[src/rtl/tap_accumulator.sv]
// Sequential MAC back end for the adaptive FIR path.
// Sums NUM_TAPS sign-magnitude products, then rescales and saturates.
module tap_accumulator #(
  parameter int NUM_TAPS  = 16,
  parameter int ACC_W     = 26,
  parameter int OUT_SHIFT = 10
) (
  input  logic        clk,
  input  logic        rst,
  input  logic        start,
  input  logic        prod_valid,
  input  logic [20:0] prod_in,
  output logic        busy,
  output logic        acc_valid,
  output logic [10:0] acc_out,
  output logic        sat
);

  localparam int CNT_W = (NUM_TAPS > 1) ? $clog2(NUM_TAPS) : 1;
  localparam logic [CNT_W-1:0] LAST = CNT_W'(NUM_TAPS - 1);

  typedef enum logic [1:0] {
    IDLE,
    ACCUM,
    DONE
  } state_t;

  state_t           state;
  logic [ACC_W-1:0] acc;
  logic [CNT_W-1:0] count;

  logic [ACC_W-1:0] mag_ext;
  logic [ACC_W-1:0] prod_ext;
  logic             acc_neg;
  logic [ACC_W-1:0] abs_acc;
  logic [ACC_W-1:0] shifted;
  logic             sat_next;
  logic [9:0]       mag_next;
  logic             sign_next;

  // Product to two's complement, and accumulator to saturated sign-magnitude
  always_comb begin
    mag_ext   = ACC_W'(prod_in[19:0]);
    prod_ext  = prod_in[20] ? (~mag_ext + ACC_W'(1)) : mag_ext;
    acc_neg   = acc[ACC_W-1];
    abs_acc   = acc_neg ? (~acc + ACC_W'(1)) : acc;
    shifted   = abs_acc >> OUT_SHIFT;
    sat_next  = shifted > ACC_W'(1023);
    mag_next  = sat_next ? 10'h3FF : shifted[9:0];
    sign_next = acc_neg && (mag_next != 10'd0);
  end

  // Control FSM with accumulator and registered result outputs
  always_ff @(posedge clk) begin
    if (rst) begin
      state     <= IDLE;
      acc       <= '0;
      count     <= '0;
      busy      <= 1'b0;
      acc_valid <= 1'b0;
      acc_out   <= '0;
      sat       <= 1'b0;
    end else begin
      acc_valid <= 1'b0;
      unique case (state)
        IDLE: begin
          if (start) begin
            acc   <= '0;
            count <= '0;
            busy  <= 1'b1;
            state <= ACCUM;
          end
        end
        ACCUM: begin
          if (prod_valid) begin
            acc   <= acc + prod_ext;
            count <= count + CNT_W'(1);
            if (count == LAST) state <= DONE;
          end
        end
        DONE: begin
          acc_out   <= {sign_next, mag_next};
          sat       <= sat_next;
          acc_valid <= 1'b1;
          busy      <= 1'b0;
          state     <= IDLE;
        end
        default: begin
          busy  <= 1'b0;
          state <= IDLE;
        end
      endcase
    end
  end

endmodule

[config.mk]
export PLATFORM = asap7
export DESIGN_NAME = tap_accumulator
export DESIGN_NICKNAME = d
export VERILOG_FILES = /design/src/rtl/tap_accumulator.sv
export SDC_FILE = /design/constraint.sdc
export NUM_CORES = 1
export LEC_CHECK = 0
export ABC_AREA = 1
export CAP_MARGIN = 20
export CORE_AREA = 1 1 13.6 13.8
export CORNER = BC
export CTS_BUF_LIST = BUFx8_ASAP7_75t_R
export DETAILED_ROUTE_END_ITERATION = 6
export DIE_AREA = 0 0 14.6 14.8
export DONT_BUFFER_PORTS = 1
export PLACE_DENSITY = 0.63
export SETUP_SLACK_MARGIN = 50.0
export SLEW_MARGIN = 20
export SYNTH_ARGS = -nofsm -noshare
export SYNTH_HDL_FRONTEND = slang
export SYNTH_SLANG_ARGS = --single-unit
[constraint.sdc]
# times in ps, capacitances in fF
create_clock -name clk -period 570 [get_ports clk]
set_clock_uncertainty 5 [all_clocks]
set_input_delay 85.5 -clock clk [delete_from_list [all_inputs] [get_ports clk]]
set_output_delay 85.5 -clock clk [all_outputs]
set_load 3 [all_outputs]
==> results of run 1 <==
[cell families (layout without fill, tap and decap cells)]
kind of cell             after synthesis  count (layout)
AND/OR/NAND/NOR                      264             264
AO/OA/AOI/OAI                        201             201
buffers and inverters                144             134
flip-flops                            46              46
XOR/XNOR                              32              32
adder cells (fa/ha/maj)                2               2
[stage by stage]
| stage | instances | cell area, µm² | util [%] | hold WS, ps | setup slack (ps) |
|---|---|---|---|---|---|
| after global routing | 773 | 78.5 | 49.4 | 33.1 | 235 |
| after detailed placement | 766 | 77.6 | 48.8 | 31.7 | 202 |
| after global placement | 766 | 77.6 | 48.8 | 31.4 | 209 |
| final | 773 | 78.5 | 49.4 | 32.4 | 245 |
| after CTS | 773 | 78.5 | 49.4 | 31.9 | 244 |
| after floorplan | 689 | 76.5 | - | 30.0 | 224 |
[registers in the layout, indices dropped and copies added (netlist names)]
name and count:
acc_out 11, acc_valid 1, sat 1, acc 26, busy 1, state 2
count 4
[worst register-to-register path, delay by kind of cell, from the launching register on]
family,cells,stage delay [ps]
buf+inv,2,44
flops,1,57
compound gates,3,60
simple gates,5,115
[power by group]
| group | switching, mW | internal (mW) |
|---|---|---|
| Sequential | 0.00603 | 0.128 |
| Combinational | 0.0915 | 0.0584 |
| Clock | 0.0400 | 0.0407 |
[cell usage in the layout (no fill, tap or decap), types with 2 or more instances in the layout]
master / instances
INVx1: 123
NAND2x1: 83
NOR2x1: 69
OAI21x1: 68
AOI21x1: 55
DFFHQNx1: 46
XOR2x2: 30
AND2x2: 26
AO21x1: 24
OA21x2: 21
AND3x1: 20
NAND3x1: 18
NOR3x1: 12
AO32x1: 12
NOR2x2: 8
NAND2x2: 7
OR2x2: 7
OA211x2: 7
AOI221x1: 6
INVx2: 5
AND4x1: 5
BUFx8: 5
OAI22x1: 4
NAND3x2: 2
OR4x1: 2
AND5x1: 2
[worst min path at each step]
stage                              from                  end  slack (ps)  cells after the start
floorplan           acc[1]$_SDFFE_PP0P_  acc[1]$_SDFFE_PP0P_          30                      1
global placement    acc[1]$_SDFFE_PP0P_  acc[1]$_SDFFE_PP0P_          31                      1
detailed placement  acc[1]$_SDFFE_PP0P_  acc[1]$_SDFFE_PP0P_          32                      1
CTS                 acc[1]$_SDFFE_PP0P_  acc[1]$_SDFFE_PP0P_          32                      1
global route        acc[1]$_SDFFE_PP0P_  acc[1]$_SDFFE_PP0P_          33                      1
finish              acc[1]$_SDFFE_PP0P_  acc[1]$_SDFFE_PP0P_          32                      1
[synth_stat cells (6+ instances only)]
cell type  number  share of area [%]
DFFHQNx1       46                 18
BUFx2           9               0.86
OA211x2         7                1.1
NAND3x1        18                3.8
NAND2x1        83                9.5
AOI221x1        6                1.6
NOR2x1         69                7.9
AO32x1         12                1.8
AND3x1         20                2.3
INVx1         121                6.9
XOR2x2         30                6.3
OAI21x1        68                 10
NAND2x2         7                1.3
NOR3x1         12                2.5
AND2x2         26                3.0
NOR2x2          8                1.5
OR2x2           7               0.80
AOI21x1        55                8.4
OA21x2         21                2.8
AO21x1         24                2.7
[metal layers]
metal | GRT usage, % | part of all wire (%)
M2 | 21.6 | 45
M7 | 0 | 0
M5 | 1.19 | 1.2
M3 | 16.8 | 47
M6 | 0 | 0
M4 | 1.92 | 7.3
[final cells by class]
| class | instances | area, µm² | share of cell area, % |
|---|---|---|---|
| multi-input cells | 499 | 55.7 | 71.0 |
| flip-flops and latches | 46 | 13.4 | 17.1 |
| well taps | 94 | 2.74 | 3.49 |
| inverters | 127 | 5.69 | 7.24 |
| clock buffers | 5 | 0.875 | 1.11 |
| clock inverters | 2 | 0.0875 | 0.111 |
==> reports/metrics.cfg, run 1 <==
[global_routing]
grt_pass1_wl_um = 2400
grt-ovfl-total = 0
grt_start_max_net_pins = 24
track_usage_pct = 8.60
grt_pass1_vias = 4989

[route]
m3_length_um = 688
remaining_drc_errors = 0
antenna_left = 0
wl_per_cell_um = 1.91
drtIter0Drc = 78
drt-total-wl_um = 1480
m2_length_um = 661
first_pass_iters = 4
vias = 5471
m4WireLength_um = 108
via_per_inst = 7.08

[timing]
fmax_mhz = 3080
tightest_slew_ps = 131
fin_crit_ps = 325
rsz0062_at_grt = false
fin_tns_setup_ps = 0
hold_viol = 0
max_slew_margin_pct = 59.0
slew_violations = 0
setup_viol = 0
timing.final.crit_share_pct = 57.0

[yosys]
yosysUniqueCellTypes = 42
async_flop_share_pct = 0
postSynthAreaPerCell_um2 = 0.111
synth_flop_cell = DFFHQNx1
synth_area_um2 = 76.5
synth-simple-area-share_pct = 35.3
synth-xor-area-share_pct = 6.73
yosysSeqAreaShare_pct = 17.5
ys_warn_count = 1
synth_comb_area_leader = simple AND/OR/NAND/NOR gates
synth_compound_area_share_pct = 30.4
synthCells = 689
ys_seq_elements = 46
synthAdderAreaFrac_pct = 0.438
syn-num-nets = 715

[pwr]
power.total_uw = 364
vdd.ir_drop.worst_mv = 1.63
leakage_nw = 50.8
powerDensity_nw_per_um2 = 4640

[worst_setup_path]
reg2reg_depth = 10
critPathLaunchType = input port
startpoint = prod_in[20]
r2r_end = sat$_SDFFE_PP0P_
worstPathRequired_ps = 593
path_delay_family = compound AO/OA/AOI/OAI gates
crit_cells = 15
critPathKind = in2reg
r2r_setup_slack_ps = 282
timing.critical_path.cells = INVx2, AOI21x1, NOR2x2, XOR2x2, NOR2x1, INVx2, NAND2x1, NOR2x1, AOI21x1, OAI21x1, AOI21x1, NOR2x1, OAI21x1, NAND2x1, OAI21x1
slowest_stage = AOI21x1
crit_buf_inv = 2
cp_slowest_stage_delay_ps = 30
arrival_ps = 348
r2r_start = acc[11]$_SDFFE_PP0P_
crit_path_end = acc[22]$_SDFFE_PP0P_
path_max_fanout = 18
end_kind = flop

[status]
status = finished, final reports clean

[cts]
cts.sinks = 46
cts-resized-gates = 0
ctsRootBufferMaster = BUFx8
numCtsBuffers = 5
ctsHoldBuffers = 0
clkTransAtPathRegs_ps = 12
cts_setup_buffers = 0
clock_path_buffers = 2
tritoncts = done
cts_max_level = 2
clock_latency_ps = 37

[layout]
fill_cells = 876
nets = 705
n_antenna_cell = 0
drive_above_1_share_pct = 18.4
syn_to_final_growth_pct = 2.69

[worst_hold_path]
hold_path_class = reg2reg

[placement]
port-buffer-count = 0
gp_congestion = 0.578
dpl.hpwl_um = 1270

[floorplanning]
rows = 47
initial_core_util_pct = 48.1
dieArea_um2 = 216
dieHeight_um = 14.8
fp.dieW_um = 14.6
io_pins = 39
design.core.area_um2 = 159

[flow_run]
drv_cap = 0

(Power assumes the default switching activity.)
==> run 2, diff against run 1 <==
==> constraint.sdc (replaced) <==
# times in ps, capacitances in fF
create_clock -name clk -period 320 [get_ports clk]
set_clock_uncertainty 5 [all_clocks]
set_input_delay 48 -clock clk [delete_from_list [all_inputs] [get_ports clk]]
set_output_delay 48 -clock clk [all_outputs]
set_load 3 [all_outputs]
==> run 2 against run 1 <==
- worst setup slack lost 190 ps
- sequential power grew 77%
- flip-flop and latch count is the same
- global-route usage is essentially flat
- final cell count grew 3.8%
- die area is the same
- clock power grew 110%
==> reports/metrics.cfg, run 2 (same netlist as run 1, synthesis figures left out) <==
[status]
status = finished, final reports clean

[global_routing]
track_usage_pct = 8.60
grt_start_max_net_pins = 24
grt_pass1_wl_um = 2410
grt_pass1_vias = 5022
grt-ovfl-total = 0

[timing]
rsz0062_at_grt = true
tightest_slew_ps = 93.2
slew_violations = 0
fmax_mhz = 3780
max_slew_margin_pct = 70.9
fin_crit_ps = 265
setup_viol = 0
setup_ws_ps = 55.5
timing.final.crit_share_pct = 82.7
fin_tns_setup_ps = 0
hold_viol = 0

[placement]
dpl.hpwl_um = 1280
dpl-instance-area_um2 = 78.7
gp_congestion = 0.595
port-buffer-count = 0
pre_cts_slack_ps = 7.30

[layout]
n_antenna_cell = 0
nets = 733
reg_top3 = acc x26, acc_out x11, count x4
registers.top_by_ff_count = acc
drive_above_1_share_pct = 24.6
syn_to_final_growth_pct = 7.45
final_cell_mix = 118 x INVx1, 75 x NAND2x1, 68 x OAI21x1, 63 x NOR2x1, 55 x AOI21x1
fill_cells = 898
mostFrequentLayoutCell = INVx1
largest_register_ffs = 26
stdcell_area_um2 = 82.2

[floorplanning]
design.core.area_um2 = 159
initial_core_util_pct = 48.1
fp.dieW_um = 14.6
io_pins = 39
dieArea_um2 = 216
dieHeight_um = 14.8
rows = 47

[worst_setup_path]
path_delay_family = compound AO/OA/AOI/OAI gates
critPathLaunchType = input port
crit_buf_inv = 2
cp_slowest_stage_delay_ps = 34
arrival_ps = 288
crit_top_cell = AOI21x1
end_kind = flop
timing.critical_path.cells = INVx3, AOI21x1, XOR2x2, XOR2x2, NAND3x1, AOI21x1, NOR2x1, OAI21x1, AOI21x1, INVx1, AOI21x1, AND2x2, OAI21x1
path_max_fanout = 18
critPathKind = in2reg
worstPathRequired_ps = 344
slowest_stage = XOR2x2

[route]
drtIter0Drc = 49
wl_per_cell_um = 1.84
first_pass_iters = 3
vias = 5483
antenna_left = 0
drt-total-wl_um = 1480
via_per_inst = 6.84
remaining_drc_errors = 0

[cts]
ctsRootBufferMaster = BUFx8
cts_max_level = 2
clock_latency_ps = 38
clkTransAtPathRegs_ps = 14
cts.sinks = 46
tritoncts = done
clock_path_buffers = 2
numCtsBuffers = 5

[pwr]
vdd.ir_drop.worst_mv = 2.53
leakage_nw = 55.0
powerDensity_nw_per_um2 = 8400
power.total_uw = 690

[worst_hold_path]
hold_path_class = in2reg

[flow_run]
drv_cap = 0

==> run 2: layer usage <==
metal / global-route usage [%] / routed length, µm / up-vias / share of wire (%)
M7: 0 / 0 / - / 0
M6: 0 / 0 / 0 / 0
M5: 1.13 / 15 / 0 / 1.0
M4: 1.72 / 108 / 12 / 7.3
M3: 16.9 / 689 / 202 / 47
M2: 21.8 / 666 / 2989 / 45
M1: - / - / 2280 / -
==> run 2: power by group <==
part | total [mW] | internal, mW | leakage [nW] | switching, mW
Combinational | 0.285 | 0.114 | 46.4 | 0.170
Clock | 0.168 | 0.0880 | 1.01 | 0.0802
Sequential | 0.237 | 0.227 | 7.56 | 0.00999
==> run 2: area by class of cell <==
type                       count  area (µm²)  area share [%]
timing repair buffer          28        2.46            3.00
inverter                     127        5.74            6.99
clock buffer                   6        1.05            1.28
sequential                    46        13.4            16.3
multi-input combinational    499        56.6            68.9
clock inverter                 2       0.146           0.177
tap                           94        2.74            3.34
==> run 2: final timing paths <==
path,cells after the start,slack [ps],endpoint,start
worst max register to register,13,61,acc[23]$_SDFFE_PP0P_,acc[1]$_SDFFE_PP0P_
worst min register to register,1,32,acc[1]$_SDFFE_PP0P_,acc[1]$_SDFFE_PP0P_
worst max-delay path,13,55,acc[23]$_SDFFE_PP0P_,prod_in[20]
worst min-delay path,1,1,acc_out[2]$_SDFFE_PP0P_,rst
==> run 2: timing repair <==
| action | 4_1_cts | 5_1_grt |
|---|---|---|
| hold buffers | 1 | 0 |
| hold endpoints to repair | 1 | 0 |
| gates cloned | 0 | 0 |
| setup buffers | 0 | 19 |
| pin swaps | 1 | 28 |
| gates resized for setup | 0 | 11 |
| setup endpoints to repair | 1 | 12 |
==> run 2: through the flow <==
stage                     hold slack [ps]  cells  utilization [%]
after global placement               31.3    774             49.5
after CTS                          0.0997    783             50.3
after detailed placement             31.8    774             49.5
after global routing                0.803    802             51.7
after floorplan                      30.0    689                -
final                                1.47    802             51.7
==> run 2: worst register-to-register path, stage delays in order, from the launching register on <==
cell      delay [ps]
DFFHQNx1          44
INVx1             21
AND3x1            23
OAI21x1            8
OAI21x1           16
NAND3x1           14
AOI21x1           18
NOR2x1            17
OAI21x1           21
AOI21x1           10
INVx1             14
AOI21x1           12
AND2x2            18
OAI21x1            9
==> run 3, diff against run 2 <==
--- a/config.mk
+++ b/config.mk
@@ -5,7 +5,7 @@
 export SDC_FILE = /design/constraint.sdc
 export NUM_CORES = 1
 export LEC_CHECK = 0
-export ABC_AREA = 1
+export ABC_AREA = 0
 export CAP_MARGIN = 20
 export CORE_AREA = 1 1 13.6 13.8
 export CORNER = BC
@@ -13,7 +13,7 @@
 export DETAILED_ROUTE_END_ITERATION = 6
 export DIE_AREA = 0 0 14.6 14.8
 export DONT_BUFFER_PORTS = 1
-export PLACE_DENSITY = 0.63
+export PLACE_DENSITY = 0.65
 export SETUP_SLACK_MARGIN = 50.0
 export SLEW_MARGIN = 20
 export SYNTH_ARGS = -nofsm -noshare
==> constraint.sdc (replaced) <==
# times in ps, capacitances in fF
create_clock -name clk -period 240 [get_ports clk]
set_clock_uncertainty 5 [all_clocks]
set_input_delay 36 -clock clk [delete_from_list [all_inputs] [get_ports clk]]
set_output_delay 36 -clock clk [all_outputs]
set_load 3 [all_outputs]
==> run 3 against run 2 <==
- synthesized cell count is 5.4% lower
- flip-flop and latch count stayed put
- hold slack better by 2.3 ps
- the run now ends with setup timing unresolved
- critical endpoint is now acc[20]$_SDFFE_PP0P_
- combinational power is 140% higher
- largest cell class unchanged
==> reports/metrics.cfg, run 3 <==
[status]
status = finished, violations left
violations = setup timing

[placement]
dpl.hpwl_um = 1310
placed_cells = 836
gp_congestion = 0.592
port-buffer-count = 0
dpl-instance-area_um2 = 88.6

[yosys]
synthCells = 652
ys_top_cells_by_area = DFFHQNx1 18%, XNOR2x2 10%, AND3x1 4.8%
yosys.area.top_type = DFFHQNx1
synth_area_um2 = 76.3
yosysSeqAreaShare_pct = 17.6
netlist_top_cells_count = 66 x INVx1, 49 x XNOR2x2, 46 x DFFHQNx1
synth_most_common_cell = INVx1
synth_flop_cell = DFFHQNx1
async_flop_share_pct = 0
syn-num-nets = 678
ys_warn_count = 1
yosysTopAreaCellShare_pct = 17.6
yosysUniqueCellTypes = 41
postSynthAreaPerCell_um2 = 0.117
ys_seq_elements = 46

[route]
antenna_left = 0
m3_length_um = 774
drt-total-wl_um = 1600
via_per_inst = 7.24
m2_length_um = 662
drtIter0Drc = 149
first_pass_iters = 4
vias = 6228
remaining_drc_errors = 0
wl_per_cell_um = 1.86
m4WireLength_um = 145

[layout]
syn_to_final_growth_pct = 20.5
postLayoutCoreUtil_pct = 57.8
final_cell_mix = 135 x BUFx3, 63 x INVx1, 49 x XNOR2x2, 44 x DFFHQNx1, 41 x AND3x1
nets = 791
largest_register_ffs = 26
reg_top3 = acc x26, acc_out x11, count x4
instances_no_fill = 860
mostFrequentLayoutCell = BUFx3
stdcell_area_um2 = 92.0
registers.top_by_ff_count = acc
drive_above_1_share_pct = 50.5
n_antenna_cell = 0

[global_routing]
grt_start_max_net_pins = 46
grt-ovfl-total = 0
grt_pass1_vias = 5693
track_usage_pct = 9.07
grt_pass1_wl_um = 2620

[floorplanning]
initial_core_util_pct = 48.0
design.core.area_um2 = 159
fp.dieW_um = 14.6
dieHeight_um = 14.8
io_pins = 39
dieArea_um2 = 216
rows = 47

[cts]
tritoncts = done
ctsRootBufferMaster = BUFx8
clock_latency_ps = 38
clkTransAtPathRegs_ps = 13
numCtsBuffers = 5
cts_max_level = 2
clock_path_buffers = 2
cts.sinks = 46

[timing]
fin_crit_ps = 304
tightest_slew_ps = 73.0
hold_ws_ps = 3.77
timing.final.crit_share_pct = 127
hold_viol = 0
fmax_mhz = 3290
setup_viol = 31
rsz0062_at_grt = true
max_slew_margin_pct = 77.2
setup_ws_ps = -64.1
fin_tns_setup_ps = -1574
slew_violations = 0

[worst_setup_path]
arrival_ps = 334
critPathLaunchType = input port
reg2reg_depth = 14
path_max_fanout = 7
end_kind = flop
worstPathRequired_ps = 270
critPathKind = in2reg

[flow_run]
drv_cap = 0

[pwr]
powerDensity_nw_per_um2 = 13200
leakage_nw = 70.7
vdd.ir_drop.worst_mv = 5.46

[worst_hold_path]
hold_path_class = in2reg
hold_depth = 3

[run 3: worst max-delay path, stage by stage]
cell and delay (ps):
OR5x2 47, BUFx6f 20, OA211x2 25, NOR3x1 13, XNOR2x2 29, OR5x1 34
AO21x1 21, AND2x2 18, OA31x2 22, OAI21x1 22, BUFx3 19, AOI21x1 6
OR3x1 19
[run 3: final cells by class]
type	instances	area, µm²
clock buffer	5	0.875
clock inverter	3	0.248
fill	846	67.0
inverter	66	2.93
multi-input combinational	492	57.2
sequential	46	13.4
tap	94	2.74
timing repair buffer	154	14.5
[run 3: cells by family (layout without fill, tap and decap cells)]
group	count (synthesis)	count (layout)	synth area share, %
fa+ha+maj	8	8	1.47
simple gates	240	240	29.8
buf+inv	114	228	8.67
flops	46	46	17.6
xor+xnor	63	63	13.3
compound gates	181	181	29.3
[run 3: layer usage]
layer,GRT usage [%],vias to the layer above,part of all wire (%)
M5,1.31,0,1.3
M1,-,2544,-
M2,22.8,3365,41
M7,0,-,0
M4,1.72,16,9.0
M6,0,0,0
M3,18.0,303,48
[run 3: timing repair]
action	in CTS	in global routing
hold buffers	1	0
hold endpoints to repair	13	0
pin swaps	41	21
endpoints found under the setup margin	35	37
gates resized for setup	10	13
setup buffers	8	6
gates cloned	1	0
[run 3: per-stage QoR]
stage | setup slack, ps | power (mW)
6_report | -64.1 | 1.22
5_1_grt | -71.6 | 1.25
4_1_cts | -63.9 | 1.21
3_5_place_dp | -107 | 0.987
3_3_place_gp | -103 | 0.981
2_1_floorplan | -116 | 0.854
[run 3: worst paths after layout]
kind | start | end | slack (ps)
hold / removal | prod_valid | count[0]$_SDFFE_PP0P_ | 4
hold reg to reg | acc_out[1]$_SDFFE_PP0P_ | acc_out[1]$_SDFFE_PP0P_ | 35
setup reg to reg | acc[0]$_SDFFE_PP0P_ | acc[20]$_SDFFE_PP0P_ | -63
setup / recovery | prod_in[3] | acc[20]$_SDFFE_PP0P_ | -64
[run 3: where the power goes]
| part | switching, mW | internal [mW] | total (mW) |
|---|---|---|---|
| Combinational | 0.283 | 0.394 | 0.677 |
| Sequential | 0.0142 | 0.316 | 0.330 |
| Clock | 0.107 | 0.102 | 0.209 |
| Total | 0.404 | 0.812 | 1.22 |
